==> src/rtl/dm_arb_pkg.sv <==
// Shared constants and types for the data-memory arbiter between the MEM stage and the burst DMA port.
// The optional anti-starvation logic is enabled with the DM_ARB_STARVE_EN macro.
package dm_arb_pkg;

   localparam logic [0:0] ST_IDLE  = 1'b0;
   localparam logic [0:0] ST_BURST = 1'b1;

   localparam int ADDR_W_DEF       = 10;
   localparam int LEN_W            = 5;
   localparam int STARVE_LIMIT_DEF = 4;
   localparam int STARVE_W         = 4;

   typedef logic [0:0]       arb_state_t;
   typedef logic [LEN_W-1:0] beat_cnt_t;

   function automatic logic is_last_beat(input beat_cnt_t idx, input beat_cnt_t len);
      return idx == (len - beat_cnt_t'(1));
   endfunction

endpackage

==> src/rtl/dm_arb_starve_ctr.sv <==
// Saturating count of DMA cycles lost to the CPU; raises forced once the limit is reached.
// Only instantiated when DM_ARB_STARVE_EN is defined.
module dm_arb_starve_ctr
   import dm_arb_pkg::*;
#(
   parameter int LIMIT = STARVE_LIMIT_DEF
)(
   input  logic clk,
   input  logic reset,
   input  logic clr,
   input  logic inc,
   output logic forced
);

   logic [STARVE_W-1:0] cnt;

   function automatic logic [STARVE_W-1:0] sat_inc(input logic [STARVE_W-1:0] v);
      return (v >= STARVE_W'(LIMIT)) ? STARVE_W'(LIMIT) : v + STARVE_W'(1);
   endfunction

   always_ff @(posedge clk) begin
      if (reset)
         cnt <= '0;
      else if (clr)
         cnt <= '0;
      else if (inc)
         cnt <= sat_inc(cnt);
   end

   assign forced = (cnt == STARVE_W'(LIMIT));

endmodule

==> src/rtl/dm_arbiter.sv <==
// Arbitrates the single-ported data memory between the MEM stage and a burst DMA engine.
// DM_ARB_STARVE_EN adds a forced DMA grant after STARVE_LIMIT lost cycles; otherwise the CPU has strict priority.
module dm_arbiter
   import dm_arb_pkg::*;
#(
   parameter int ADDR_W       = ADDR_W_DEF,
   parameter int STARVE_LIMIT = STARVE_LIMIT_DEF
)(
   input  logic              clk,
   input  logic              reset,
   input  logic              cpu_mem_en,
   input  logic              cpu_we,
   input  logic [31:0]       cpu_addr,
   input  logic [31:0]       cpu_wdata,
   output logic [31:0]       cpu_rdata,
   output logic              cpu_stall,
   input  logic              dma_req,
   input  logic              dma_we,
   input  logic [ADDR_W-1:0] dma_addr,
   input  logic [LEN_W-1:0]  dma_len,
   output logic              dma_ack,
   output logic              dma_busy,
   output logic              dma_beat,
   input  logic [31:0]       dma_wdata,
   output logic [31:0]       dma_rdata,
   output logic              dma_done,
   output logic [ADDR_W-1:0] dm_addr,
   output logic [31:0]       dm_din,
   output logic              dm_we,
   input  logic [31:0]       dm_dout
);

   arb_state_t        state;
   logic [ADDR_W-1:0] base;
   beat_cnt_t         len_q;
   logic              we_q;
   beat_cnt_t         idx;

   logic              in_burst;
   logic              accept;
   logic              forced;
   logic              dma_win;
   logic              last_beat;
   logic [ADDR_W-1:0] beat_addr;
   logic [ADDR_W-1:0] cpu_word;
   logic              unused_cpu_addr;

   assign cpu_word        = cpu_addr[ADDR_W+1:2];
   assign unused_cpu_addr = ^{cpu_addr[31:ADDR_W+2], cpu_addr[1:0]};

   // Reset gates every combinational handshake and the memory write strobe.
   assign in_burst  = (state == ST_BURST) & ~reset;
   assign accept    = (state == ST_IDLE) & ~reset & dma_req & (dma_len != '0);
   assign dma_win   = in_burst & (~cpu_mem_en | forced);
   assign last_beat = is_last_beat(idx, len_q);
   assign beat_addr = base + ADDR_W'(idx);

`ifdef DM_ARB_STARVE_EN
   logic cpu_win;

   assign cpu_win = in_burst & cpu_mem_en & ~forced;

   dm_arb_starve_ctr #(
      .LIMIT (STARVE_LIMIT)
   ) u_starve_ctr (
      .clk    (clk),
      .reset  (reset),
      .clr    (accept | dma_win),
      .inc    (cpu_win),
      .forced (forced)
   );

   assign cpu_stall = dma_win & cpu_mem_en;
`else
   assign forced    = 1'b0;
   assign cpu_stall = 1'b0;
`endif

   assign dma_ack   = accept;
   assign dma_busy  = (state == ST_BURST);
   assign dma_beat  = dma_win;
   assign dma_done  = dma_win & last_beat;

   // A DMA win takes the whole port; a stalled CPU access is simply dropped.
   assign dm_addr   = dma_win ? beat_addr : cpu_word;
   assign dm_din    = dma_win ? dma_wdata : cpu_wdata;
   assign dm_we     = ~reset & (dma_win ? we_q : (cpu_mem_en & cpu_we));
   assign cpu_rdata = dm_dout;
   assign dma_rdata = dm_dout;

   always_ff @(posedge clk) begin
      if (reset) begin
         state <= ST_IDLE;
         idx   <= '0;
      end else if (accept) begin
         state <= ST_BURST;
         idx   <= '0;
      end else if (dma_win) begin
         idx <= idx + beat_cnt_t'(1);
         if (last_beat)
            state <= ST_IDLE;
      end
   end

   // Burst descriptor is data, captured only on acceptance.
   always_ff @(posedge clk) begin
      if (accept) begin
         base  <= dma_addr;
         len_q <= dma_len;
         we_q  <= dma_we;
      end
   end

endmodule

==> config.mk <==
export PLATFORM = asap7
export DESIGN_NAME = dm_arbiter
export DESIGN_NICKNAME = d
export VERILOG_FILES = /design/src/rtl/dm_arb_pkg.sv /design/src/rtl/dm_arb_starve_ctr.sv /design/src/rtl/dm_arbiter.sv
export SDC_FILE = /design/constraint.sdc
export NUM_CORES = 1
export LEC_CHECK = 0
export BUFFER_PORTS_ARGS = -buffer_cell BUFx2_ASAP7_75t_R
export CAP_MARGIN = 0
export CORE_MARGIN = 1
export CORE_UTILIZATION = 41
export CORNER = WC
export CTS_CLUSTER_DIAMETER = 30
export DETAILED_ROUTE_END_ITERATION = 10
export GPL_TIMING_DRIVEN = 0
export PLACE_DENSITY = 0.89
export SLEW_MARGIN = 30
export SYNTH_ARGS = -nofsm -noshare
export SYNTH_HDL_FRONTEND = slang
export SYNTH_SLANG_ARGS = --single-unit
==> constraint.sdc <==
# times in ps, capacitances in fF
create_clock -name clk -period 1073 [get_ports clk]
set_clock_uncertainty 10 [all_clocks]
set_input_delay 107.3 -clock clk [delete_from_list [all_inputs] [get_ports clk]]
set_output_delay 107.3 -clock clk [all_outputs]
set_load 10 [all_outputs]
Yosys cells after proc, flatten, opt, wreduce, memory -nomap -nowiden:

Index checks and enable logic that the tools add are counted.

* add/subtract/negate cells: 3
* equal/unequal tests: 1
* muxes and demuxes: 6
* bitwise logic cells: 11
* reductions and logical operators: 5

Operator list (count)
* 2-to-1 mux 32 bit: 1
* adder 10 x 5 -> 10 bit: 1
* 2-to-1 mux 10 bit: 1
* bitwise AND 1 bit: 8
* adder 5 x 1 -> 5 bit (second input constant): 1
* == test 5 bit: 1
* nonzero test 5 bit: 1
* subtractor 5 x 1 -> 5 bit (second input constant): 1
* 2-to-1 mux 1 bit: 4
* nonzero test 2 bit: 2
* inverter 1 bit: 3
* AND reduction 2 bit: 1
* OR reduction 2 bit: 1

* register bits: 22
* bits of input ports: 149
* output and inout port bits: 112
* logic and storage cells: 31

Longest topological paths before layout:

Gate-level depths: netlist of run 1.

* depth after elaboration: 6
* gate-level depth with buffers: 7
* gate-level depth less buffers: 6

Worst setup path before layout of run 1:

No wires, ideal clock.

* kind: reg2out
* from: register idx[4]
* to: output port dm_addr[9]
* arrival: 404.2 ps
* data required time: 955.7 ps
* setup slack: 551.5 ps
* stages on the path, launching flop included: 7
* buffers on the path: 0
* cells stage by stage: DFFHQNx1 -> AO22x1 -> AO221x1 -> AO21x1 -> NOR2x1 -> XNOR2x1 -> AO21x1

* cells in the longest elaborated chain, start to end: 2

Ends and longest elaborated chain
* start: declaration: RTL line dm_arbiter.sv:37 `beat_cnt_t idx;`
* start signal: assignment: RTL line dm_arbiter.sv:99 `idx <= idx + beat_cnt_t'(1);`
* adder 10 x 5 -> 10 bit: RTL line dm_arbiter.sv:56 `assign beat_addr = base + ADDR_W'(idx);`
* 2-to-1 mux 10 bit: RTL line dm_arbiter.sv:85 `assign dm_addr = dma_win ? beat_addr : cpu_word;`
* end: declaration: RTL line dm_arbiter.sv:27 `output logic [ADDR_W-1:0] dm_addr,`

Every way passes these cells.

Worst setup path in the final report of run 1:

* from: register idx[4]
* to: output port dm_addr[6]

The elaborated chain is that of the path after synthesis.

==> results.sh, run 1 <==
export IMPL_postCtsSetupRepairBufs=0
export IMPL_critPathTopFamily="compound AO/OA/AOI/OAI gates"
export IMPL_drt_m2_wl_um=319
export IMPL_slowest_stage="DFFHQNx1"
export IMPL_grt_usage_pct=9.71
export IMPL_end_kind="primary output"
export IMPL_drc=0
export IMPL_gr_total_overflow=0
export IMPL_cts_made_buffers=3
export IMPL_crit_type="register to primary output"
export IMPL_async_flop_share_pct=0
export IMPL_finalCritPeriodShare_pct=59.6
export IMPL_die_y_um=10.8
export IMPL_drt_pass1_iter_count=4
export IMPL_cts_tree="built"
export IMPL_drive_gt1_share_pct=71.4
export IMPL_dp_cells=567
export IMPL_tns_ps=0
export IMPL_place_ws_ps=518
export IMPL_initialDrtViolationCount=67
export IMPL_die_w_um=10.8
export IMPL_report_final_slew_viol_count=0
export IMPL_crit_start="idx[4]"
export IMPL_grt_pass1_vias=3253
export IMPL_yosysWarnings=1
export IMPL_syn_num_nets=448
export IMPL_die_area_um2=116
export IMPL_grt_start_max_net_pins=13
export IMPL_grt_pass1_wl_mm=1.43
export IMPL_synth_commonest_cells="74 x BUFx2, 57 x AO21x1, 43 x AND2x2, 22 x DFFHQNx1, 17 x NOR2x1"
export IMPL_vias=3286
export IMPL_setup_viol_count_final=0
export IMPL_crit_buf_inv=1
export IMPL_hold_violations=0
export IMPL_root_buffer="BUFx2"
export IMPL_cts_buffer_depth=2
export IMPL_ctsHoldBuffers=0
export IMPL_viasPerCell=5.75
export IMPL_p_leak_nw=582
export IMPL_m4_length_um=162
export IMPL_ys_seq_area_share_pct=20.4
export IMPL_core_um2=75.1
export IMPL_syn_inst=298
export IMPL_instances_no_fill=571
export IMPL_layout_nets=658
export IMPL_portBuffers=205
export IMPL_clk_latency_ps=72
export IMPL_avgSynthCellArea_um2=0.105
export IMPL_min_from="dma_addr[7]"
export IMPL_rr_startpoint="len_q[1]"
export IMPL_rsz0062_at_grt="no"
export IMPL_synth_top_area_share_pct=20.4
export IMPL_htree_levels=1
export IMPL_synth_cell_types=31
export IMPL_cts_resized=0
export IMPL_final_core_util_pct=64.7
export IMPL_ios=261
export IMPL_wl_m3_um=395
export IMPL_fmaxAchievable_mhz=1560
export IMPL_synth_most_common_cell="BUFx2"
export IMPL_power_density_nw_per_um2=2020
export IMPL_synth_cell_area_um2=31.4
export IMPL_ys_seq_elements=22
export IMPL_hold_path_class="primary input to register"
export IMPL_hold_slack_ps=46.7
export IMPL_maxSlewHeadroom_pct=68.8
export IMPL_synth_flop_cell="DFFHQNx1"
export IMPL_rows=32
export IMPL_area_delta_synth_final_pct=54.5
export IMPL_crit_top_cell="AND2x2"
export IMPL_gp_congestion=0.566
export IMPL_worst_slew_pin_slew_ps=99.7
export IMPL_start_util_pct=41.8
export IMPL_required_ps=956
export IMPL_hpwl_um=916
export IMPL_start_kind="register"
export IMPL_routedWlPerCell_um=1.74
export IMPL_clk_pin_slew_ps=60
export IMPL_crit_chain="AO22x1 -> AO221x1 -> AND2x2 -> OR3x1 -> AND2x2 -> AO22x2 -> BUFx2"
export IMPL_cts_sinks=22
export IMPL_postRouteWirelength_um=994
export IMPL_outcome="finished clean"
export IMPL_ant_nets=0
export IMPL_fillerInstances=435
export IMPL_yosysTopAreaCell="DFFHQNx1"
export IMPL_crit_fanout=7
export IMPL_antenna_cells=0
export IMPL_slowest_delay_ps=126
export IMPL_drv_cap=0
export IMPL_top_layer="M5"
export IMPL_synth_area_leaders="DFFHQNx1 20%, BUFx2 17%, AO21x1 16%"
export IMPL_min_period_ps=640
export IMPL_fin_ws_ps=433
export IMPL_crit_arrival_ps=522
export IMPL_vdd_drop_max_mv=0.478
[worst paths after layout]
kind         cells past startpoint  slack [ps]    endpoint
max                              7         433  dm_addr[6]
min                              2          47     base[7]
max reg2reg                      7         674    dma_busy
min reg2reg                      2         101        we_q
[metrics by stage]
| stage | cell area, um^2 | total power [mW] |
|---|---|---|
| floorplan | 31.4 | 0.0756 |
| global placement | 48.2 | 0.0890 |
| detailed placement | 48.2 | 0.0896 |
| CTS | 48.6 | 0.0983 |
| global route | 48.6 | 0.101 |
| finish | 48.6 | 0.0981 |
[state kept, by name, summed over array words and instances (netlist names)]
| register | flops |
|---|---|
| idx | 5 |
| base | 10 |
| dma_busy | 1 |
| len_q | 5 |
| we_q | 1 |
[cells by family after synthesis]
family                     after synthesis  synth area share [%]
AOI/OAI and AO/OA                       75                  23.5
xor gates and xnor gates                15                  7.70
adders and majority gates                5                  2.32
buffers and inverters                   92                  20.9
DFF                                     22                  20.4
other                                    1                 0.139
and+or+nand+nor                         88                  25.0
[area by class of cell]
| class | instances | area, um^2 | area share [%] |
|---|---|---|---|
| well taps | 64 | 1.87 | 3.84 |
| tie cells | 1 | 0.0437 | 0.0900 |
| flip-flops and latches | 22 | 6.42 | 13.2 |
| multi-input cells | 183 | 18.4 | 37.9 |
| plain buffers | 81 | 6.07 | 12.5 |
| inverters | 11 | 0.496 | 1.02 |
| repair buffers | 205 | 14.9 | 30.8 |
| clock buffers | 4 | 0.335 | 0.690 |
[layout by cell type (no fill, tap or decap), drive strengths merged, types with 2 or more instances in the layout]
cell type  count
AOI21          4
OR2            3
XOR2           7
INV           11
XNOR2          8
AND2          43
MAJ            4
NAND2          6
NOR2          17
OA211          2
OAI21          2
DFFHQN        22
AO21          57
OR3            8
AO22           7
AND3           8
BUF          290
[routing by layer]
metal | track usage, % | vias to the layer above
M5 | 6.22 | 0
M2 | 18.8 | 1550
M6 | 0 | 0
M4 | 5.06 | 121
M1 | - | 1328
M3 | 18.0 | 287
M7 | 0 | -
[report_power, final]
| group | internal, mW | leakage, nW | total, mW | switching (mW) |
|---|---|---|---|---|
| combinational | 0.0241 | 514 | 0.0606 | 0.0359 |
| sequential | 0.0240 | 63.8 | 0.0280 | 0.00395 |
| clock | 0.00358 | 4.71 | 0.00946 | 0.00588 |
| total | 0.0517 | 582 | 0.0981 | 0.0458 |
Power figures use the tool's default switching activity.
==> run 2: changes to the inputs <==
CORE_UTILIZATION = 38   (was 41)
PLACE_DENSITY = 0.83   (was 0.89)
clock period = 669 ps   (was 1073 ps; I/O delays follow)
==> results.sh, run 2 (same netlist as run 1, synthesis figures left out) <==
export IMPL_drt_m2_wl_um=319
export IMPL_drive_gt1_share_pct=71.4
export IMPL_outcome="finished clean"
export IMPL_grt_start_max_net_pins=14
export IMPL_cts_tree="built"
export IMPL_htree_levels=1
export IMPL_core_um2=80.4
export IMPL_vias=3223
export IMPL_final_core_util_pct=60.5
export IMPL_routedWlPerCell_um=1.74
export IMPL_crit_arrival_ps=520
export IMPL_grt_pass1_vias=3341
export IMPL_top_regs="base x10, idx x5, len_q x5"
export IMPL_required_ps=592
export IMPL_tns_ps=0
export IMPL_holdPathStages=2
export IMPL_drc=0
export IMPL_end_kind="primary output"
export IMPL_regMostFlops="base"
export IMPL_cts_made_buffers=3
export IMPL_die_y_um=11.1
export IMPL_gr_total_overflow=0
export IMPL_area_delta_synth_final_pct=54.6
export IMPL_hold_path_class="primary input to register"
export IMPL_worst_slew_pin_slew_ps=96.0
export IMPL_report_final_slew_viol_count=0
export IMPL_cts_resized=0
export IMPL_ctsHoldBuffers=0
export IMPL_rows=33
export IMPL_clk_pin_slew_ps=60
export IMPL_postRouteWirelength_um=996
export IMPL_fmaxAchievable_mhz=1680
export IMPL_power_density_nw_per_um2=3200
export IMPL_die_area_um2=123
export IMPL_start_util_pct=39.1
export IMPL_dp_cells=569
export IMPL_gp_congestion=0.535
export IMPL_hpwl_um=926
export IMPL_p_leak_nw=582
export IMPL_m4_length_um=156
export IMPL_min_period_ps=597
export IMPL_vdd_drop_max_mv=0.895
export IMPL_wl_m3_um=395
export IMPL_root_buffer="BUFx2"
export IMPL_viasPerCell=5.62
export IMPL_start_kind="register"
export IMPL_layout_nets=658
export IMPL_r2r_cells=5
export IMPL_layout_common_cells="282 x BUFx2, 57 x AO21x1, 43 x AND2x2"
export IMPL_drt_pass1_iter_count=2
export IMPL_drv_cap=0
export IMPL_initialDrtViolationCount=57
export IMPL_ant_nets=0
export IMPL_grt_pass1_wl_mm=1.52
export IMPL_ios=261
export IMPL_clk_latency_ps=72
export IMPL_finalCritPeriodShare_pct=89.2
export IMPL_maxSlewHeadroom_pct=70.0
export IMPL_postCtsSetupRepairBufs=0
export IMPL_portBuffers=205
export IMPL_setup_viol_count_final=0
export IMPL_grt_usage_pct=9.52
export IMPL_crit_type="register to primary output"
export IMPL_crit_fanout=7
export IMPL_hold_violations=0
export IMPL_mostFrequentLayoutCell="BUFx2"
export IMPL_cts_buffer_depth=2
export IMPL_largest_reg_flops=10
export IMPL_cts_sinks=22
export IMPL_instances_no_fill=573
export IMPL_rsz0062_at_grt="no"
export IMPL_die_w_um=11.1
export IMPL_antenna_cells=0
-- run 2: changes by cell type in the layout (fill, tap and decap cells not counted) --
cell	before	now
INVx3	0	1
BUFx4f	1	0
-- run 2: report_power, final --
part           total, mW  internal (mW)  switching (mW)
clock             0.0138        0.00417         0.00958
combinational     0.0967         0.0386          0.0576
sequential        0.0449         0.0385         0.00629
-- run 2: layer usage --
metal / part of all wire, % / vias to the layer above / global-route usage [%]
M7: 0 / - / 0
M6: 0 / 0 / 0
M5: 12 / 0 / 6.79
M4: 16 / 124 / 5.03
M3: 40 / 279 / 16.8
M2: 32 / 1493 / 18.7
M1: - / 1327 / -
-- run 2: final timing paths --
path,startpoint,endpoint,slack [ps]
worst max-delay path,idx[4],dm_addr[6],72
worst min-delay path,dma_addr[2],base[2],6
worst min register to register,we_q,we_q,99
worst max register to register,dma_busy,idx[4],269
-- run 2: layout make-up --
cell class / count / area, um^2
plain buffers: 81 / 6.07
clock inverters: 1 / 0.0729
tie cells: 1 / 0.0437
fillers: 504 / 31.8
repair buffers: 205 / 14.9
flip-flops and latches: 22 / 6.42
clock buffers: 3 / 0.219
well taps: 66 / 1.92
multi-input cells: 183 / 18.4
inverters: 11 / 0.496
-- run 2: critical path: stages, from the launching register on --
cell,delay (ps)
DFFHQNx1,126
AO22x1,56
AO221x1,51
AND2x2,37
OR3x1,52
AND2x2,34
AO22x2,37
BUFx2,54
-- run 2: per-stage QoR --
step	worst slack [ps]	power, mW	cell area, um^2	hold WS [ps]
after global placement	165	0.142	48.3	95.1
after detailed placement	162	0.143	48.3	95.8
after floorplan	188	0.121	31.4	69.6
final	72.1	0.155	48.6	6.50
after CTS	69.5	0.156	48.6	5.34
after global routing	54.4	0.160	48.6	1.97
==> run 3: changes to the inputs <==
CORE_UTILIZATION = 34   (was 38)
PLACE_DENSITY = 0.79   (was 0.83)
clock period = 530 ps   (was 669 ps; I/O delays follow)
==> results.sh, run 3 (same netlist as run 1, synthesis figures left out) <==
export IMPL_drv_cap=0
export IMPL_initialDrtViolationCount=34
export IMPL_rr_startpoint="dma_busy"
export IMPL_grt_start_max_net_pins=14
export IMPL_required_ps=467
export IMPL_maxSlewHeadroom_pct=72.6
export IMPL_regArea_um2=6.42
export IMPL_rows=35
export IMPL_crit_arrival_ps=478
export IMPL_rsz0062_at_grt="yes"
export IMPL_r2r_cells=7
export IMPL_place_ws_ps=40.9
export IMPL_power_density_nw_per_um2=3930
export IMPL_root_buffer="BUFx2"
export IMPL_hold_violations=0
export IMPL_dp_cells=573
export IMPL_top_regs="base x10, idx x5, len_q x5"
export IMPL_cts_tree="built"
export IMPL_min_period_ps=541
export IMPL_die_y_um=11.6
export IMPL_core_um2=90.3
export IMPL_start_util_pct=34.8
export IMPL_drive_gt1_share_pct=73.3
export IMPL_cts_sinks=22
export IMPL_crit_type="register to primary output"
export IMPL_crit_fanout=4
export IMPL_die_area_um2=135
export IMPL_postRouteWirelength_mm=1.04
export IMPL_htree_levels=1
export IMPL_violations="setup timing"
export IMPL_viasPerCell=5.49
export IMPL_hold_path_class="primary input to register"
export IMPL_grt_usage_pct=8.84
export IMPL_cts_made_buffers=3
export IMPL_clk_pin_slew_ps=62
export IMPL_vias=3325
export IMPL_antenna_cells=0
export IMPL_mostFrequentLayoutCell="BUFx2"
export IMPL_multi_input_area_um2=18.4
export IMPL_instances_no_fill=606
export IMPL_setup_viol_count_final=4
export IMPL_regMostFlops="base"
export IMPL_layout_common_cells="295 x BUFx2, 57 x AO21x1, 43 x AND2x2"
export IMPL_grt_pass1_vias=3469
export IMPL_drc=0
export IMPL_fillerInstances=480
export IMPL_report_final_slew_viol_count=0
export IMPL_portBuffers=205
export IMPL_min_from="reset"
export IMPL_gp_congestion=0.559
export IMPL_hold_slack_ps=10.6
export IMPL_fin_ws_ps=-11.1
export IMPL_crit_start="base[0]"
export IMPL_gr_total_overflow=0
export IMPL_p_leak_nw=636
export IMPL_finalCritPeriodShare_pct=102
export IMPL_vdd_drop_max_mv=1.35
export IMPL_start_kind="register"
export IMPL_worst_slew_pin_slew_ps=87.7
export IMPL_die_w_um=11.6
export IMPL_outcome="complete, but fails checks"
export IMPL_layout_nets=687
export IMPL_routedWlPerCell_um=1.72
export IMPL_drt_pass1_iter_count=3
export IMPL_clk_latency_ps=72
export IMPL_end_kind="primary output"
export IMPL_hpwl_um=934
export IMPL_holdPathStages=3
export IMPL_ios=261
export IMPL_ant_nets=0
export IMPL_largest_reg_flops=10
export IMPL_cts_buffer_depth=2
export IMPL_fmaxAchievable_mhz=1850
export IMPL_area_delta_synth_final_pct=63.9
export IMPL_grt_pass1_wl_mm=1.56
## run 3: cell type report
class / instances / area share (%)
clock buffer: 3 / 0.425
tap: 70 / 3.96
inverter: 11 / 1.02
buffer: 80 / 11.7
timing repair buffer: 235 / 34.4
multi-input combinational: 183 / 35.8
clock inverter: 1 / 0.142
sequential: 22 / 12.5
tie: 1 / 0.0849
## run 3: worst paths after layout
kind / endpoint / slack, ps
worst min-delay path: dma_busy / 11
worst max register to register: base[5] / 139
worst max-delay path: dm_addr[4] / -11
worst min register to register: len_q[4] / 99
## run 3: power by group
part	internal, mW	switching [mW]	leakage (nW)
Clock	0.00526	0.0120	3.89
Combinational	0.0539	0.0754	569
Sequential	0.0487	0.00667	63.8
Total	0.108	0.0941	636
## run 3: stage by stage
stage / utilization, % / total power [mW] / instance area, um^2 / TNS (ps)
after global placement: 53.6 / 0.180 / 48.4 / 0
after global routing: 57.0 / 0.208 / 51.5 / -204
after detailed placement: 53.6 / 0.181 / 48.4 / 0
final: 57.0 / 0.203 / 51.5 / -23.0
after CTS: 56.7 / 0.202 / 51.2 / -30.8
after floorplan: - / 0.153 / 31.4 / 0
## run 3: layer usage
layer	routed length [um]	track usage, %	up-vias
M1	-	-	1385
M2	332	16.2	1544
M3	438	17.2	276
M4	146	4.58	120
M5	122	5.57	0
M6	0	0	0
M7	0	0	-
## run 3: critical path, stage by stage, from the launching register on
cell and delay, ps:
DFFHQNx1 111, NOR2x1 34, FAx1 50, MAJx2 49, MAJx2 34, XNOR2x2 52, AO21x1 35, BUFx6f 36
## run 3: what timing repair did
action                                 CTS  global route
gates resized for setup                 21            11
hold buffers                            15             0
setup buffers                           13             2
setup endpoints to repair               40            41
endpoints found under the hold margin   15             0
pin swaps                                6             4
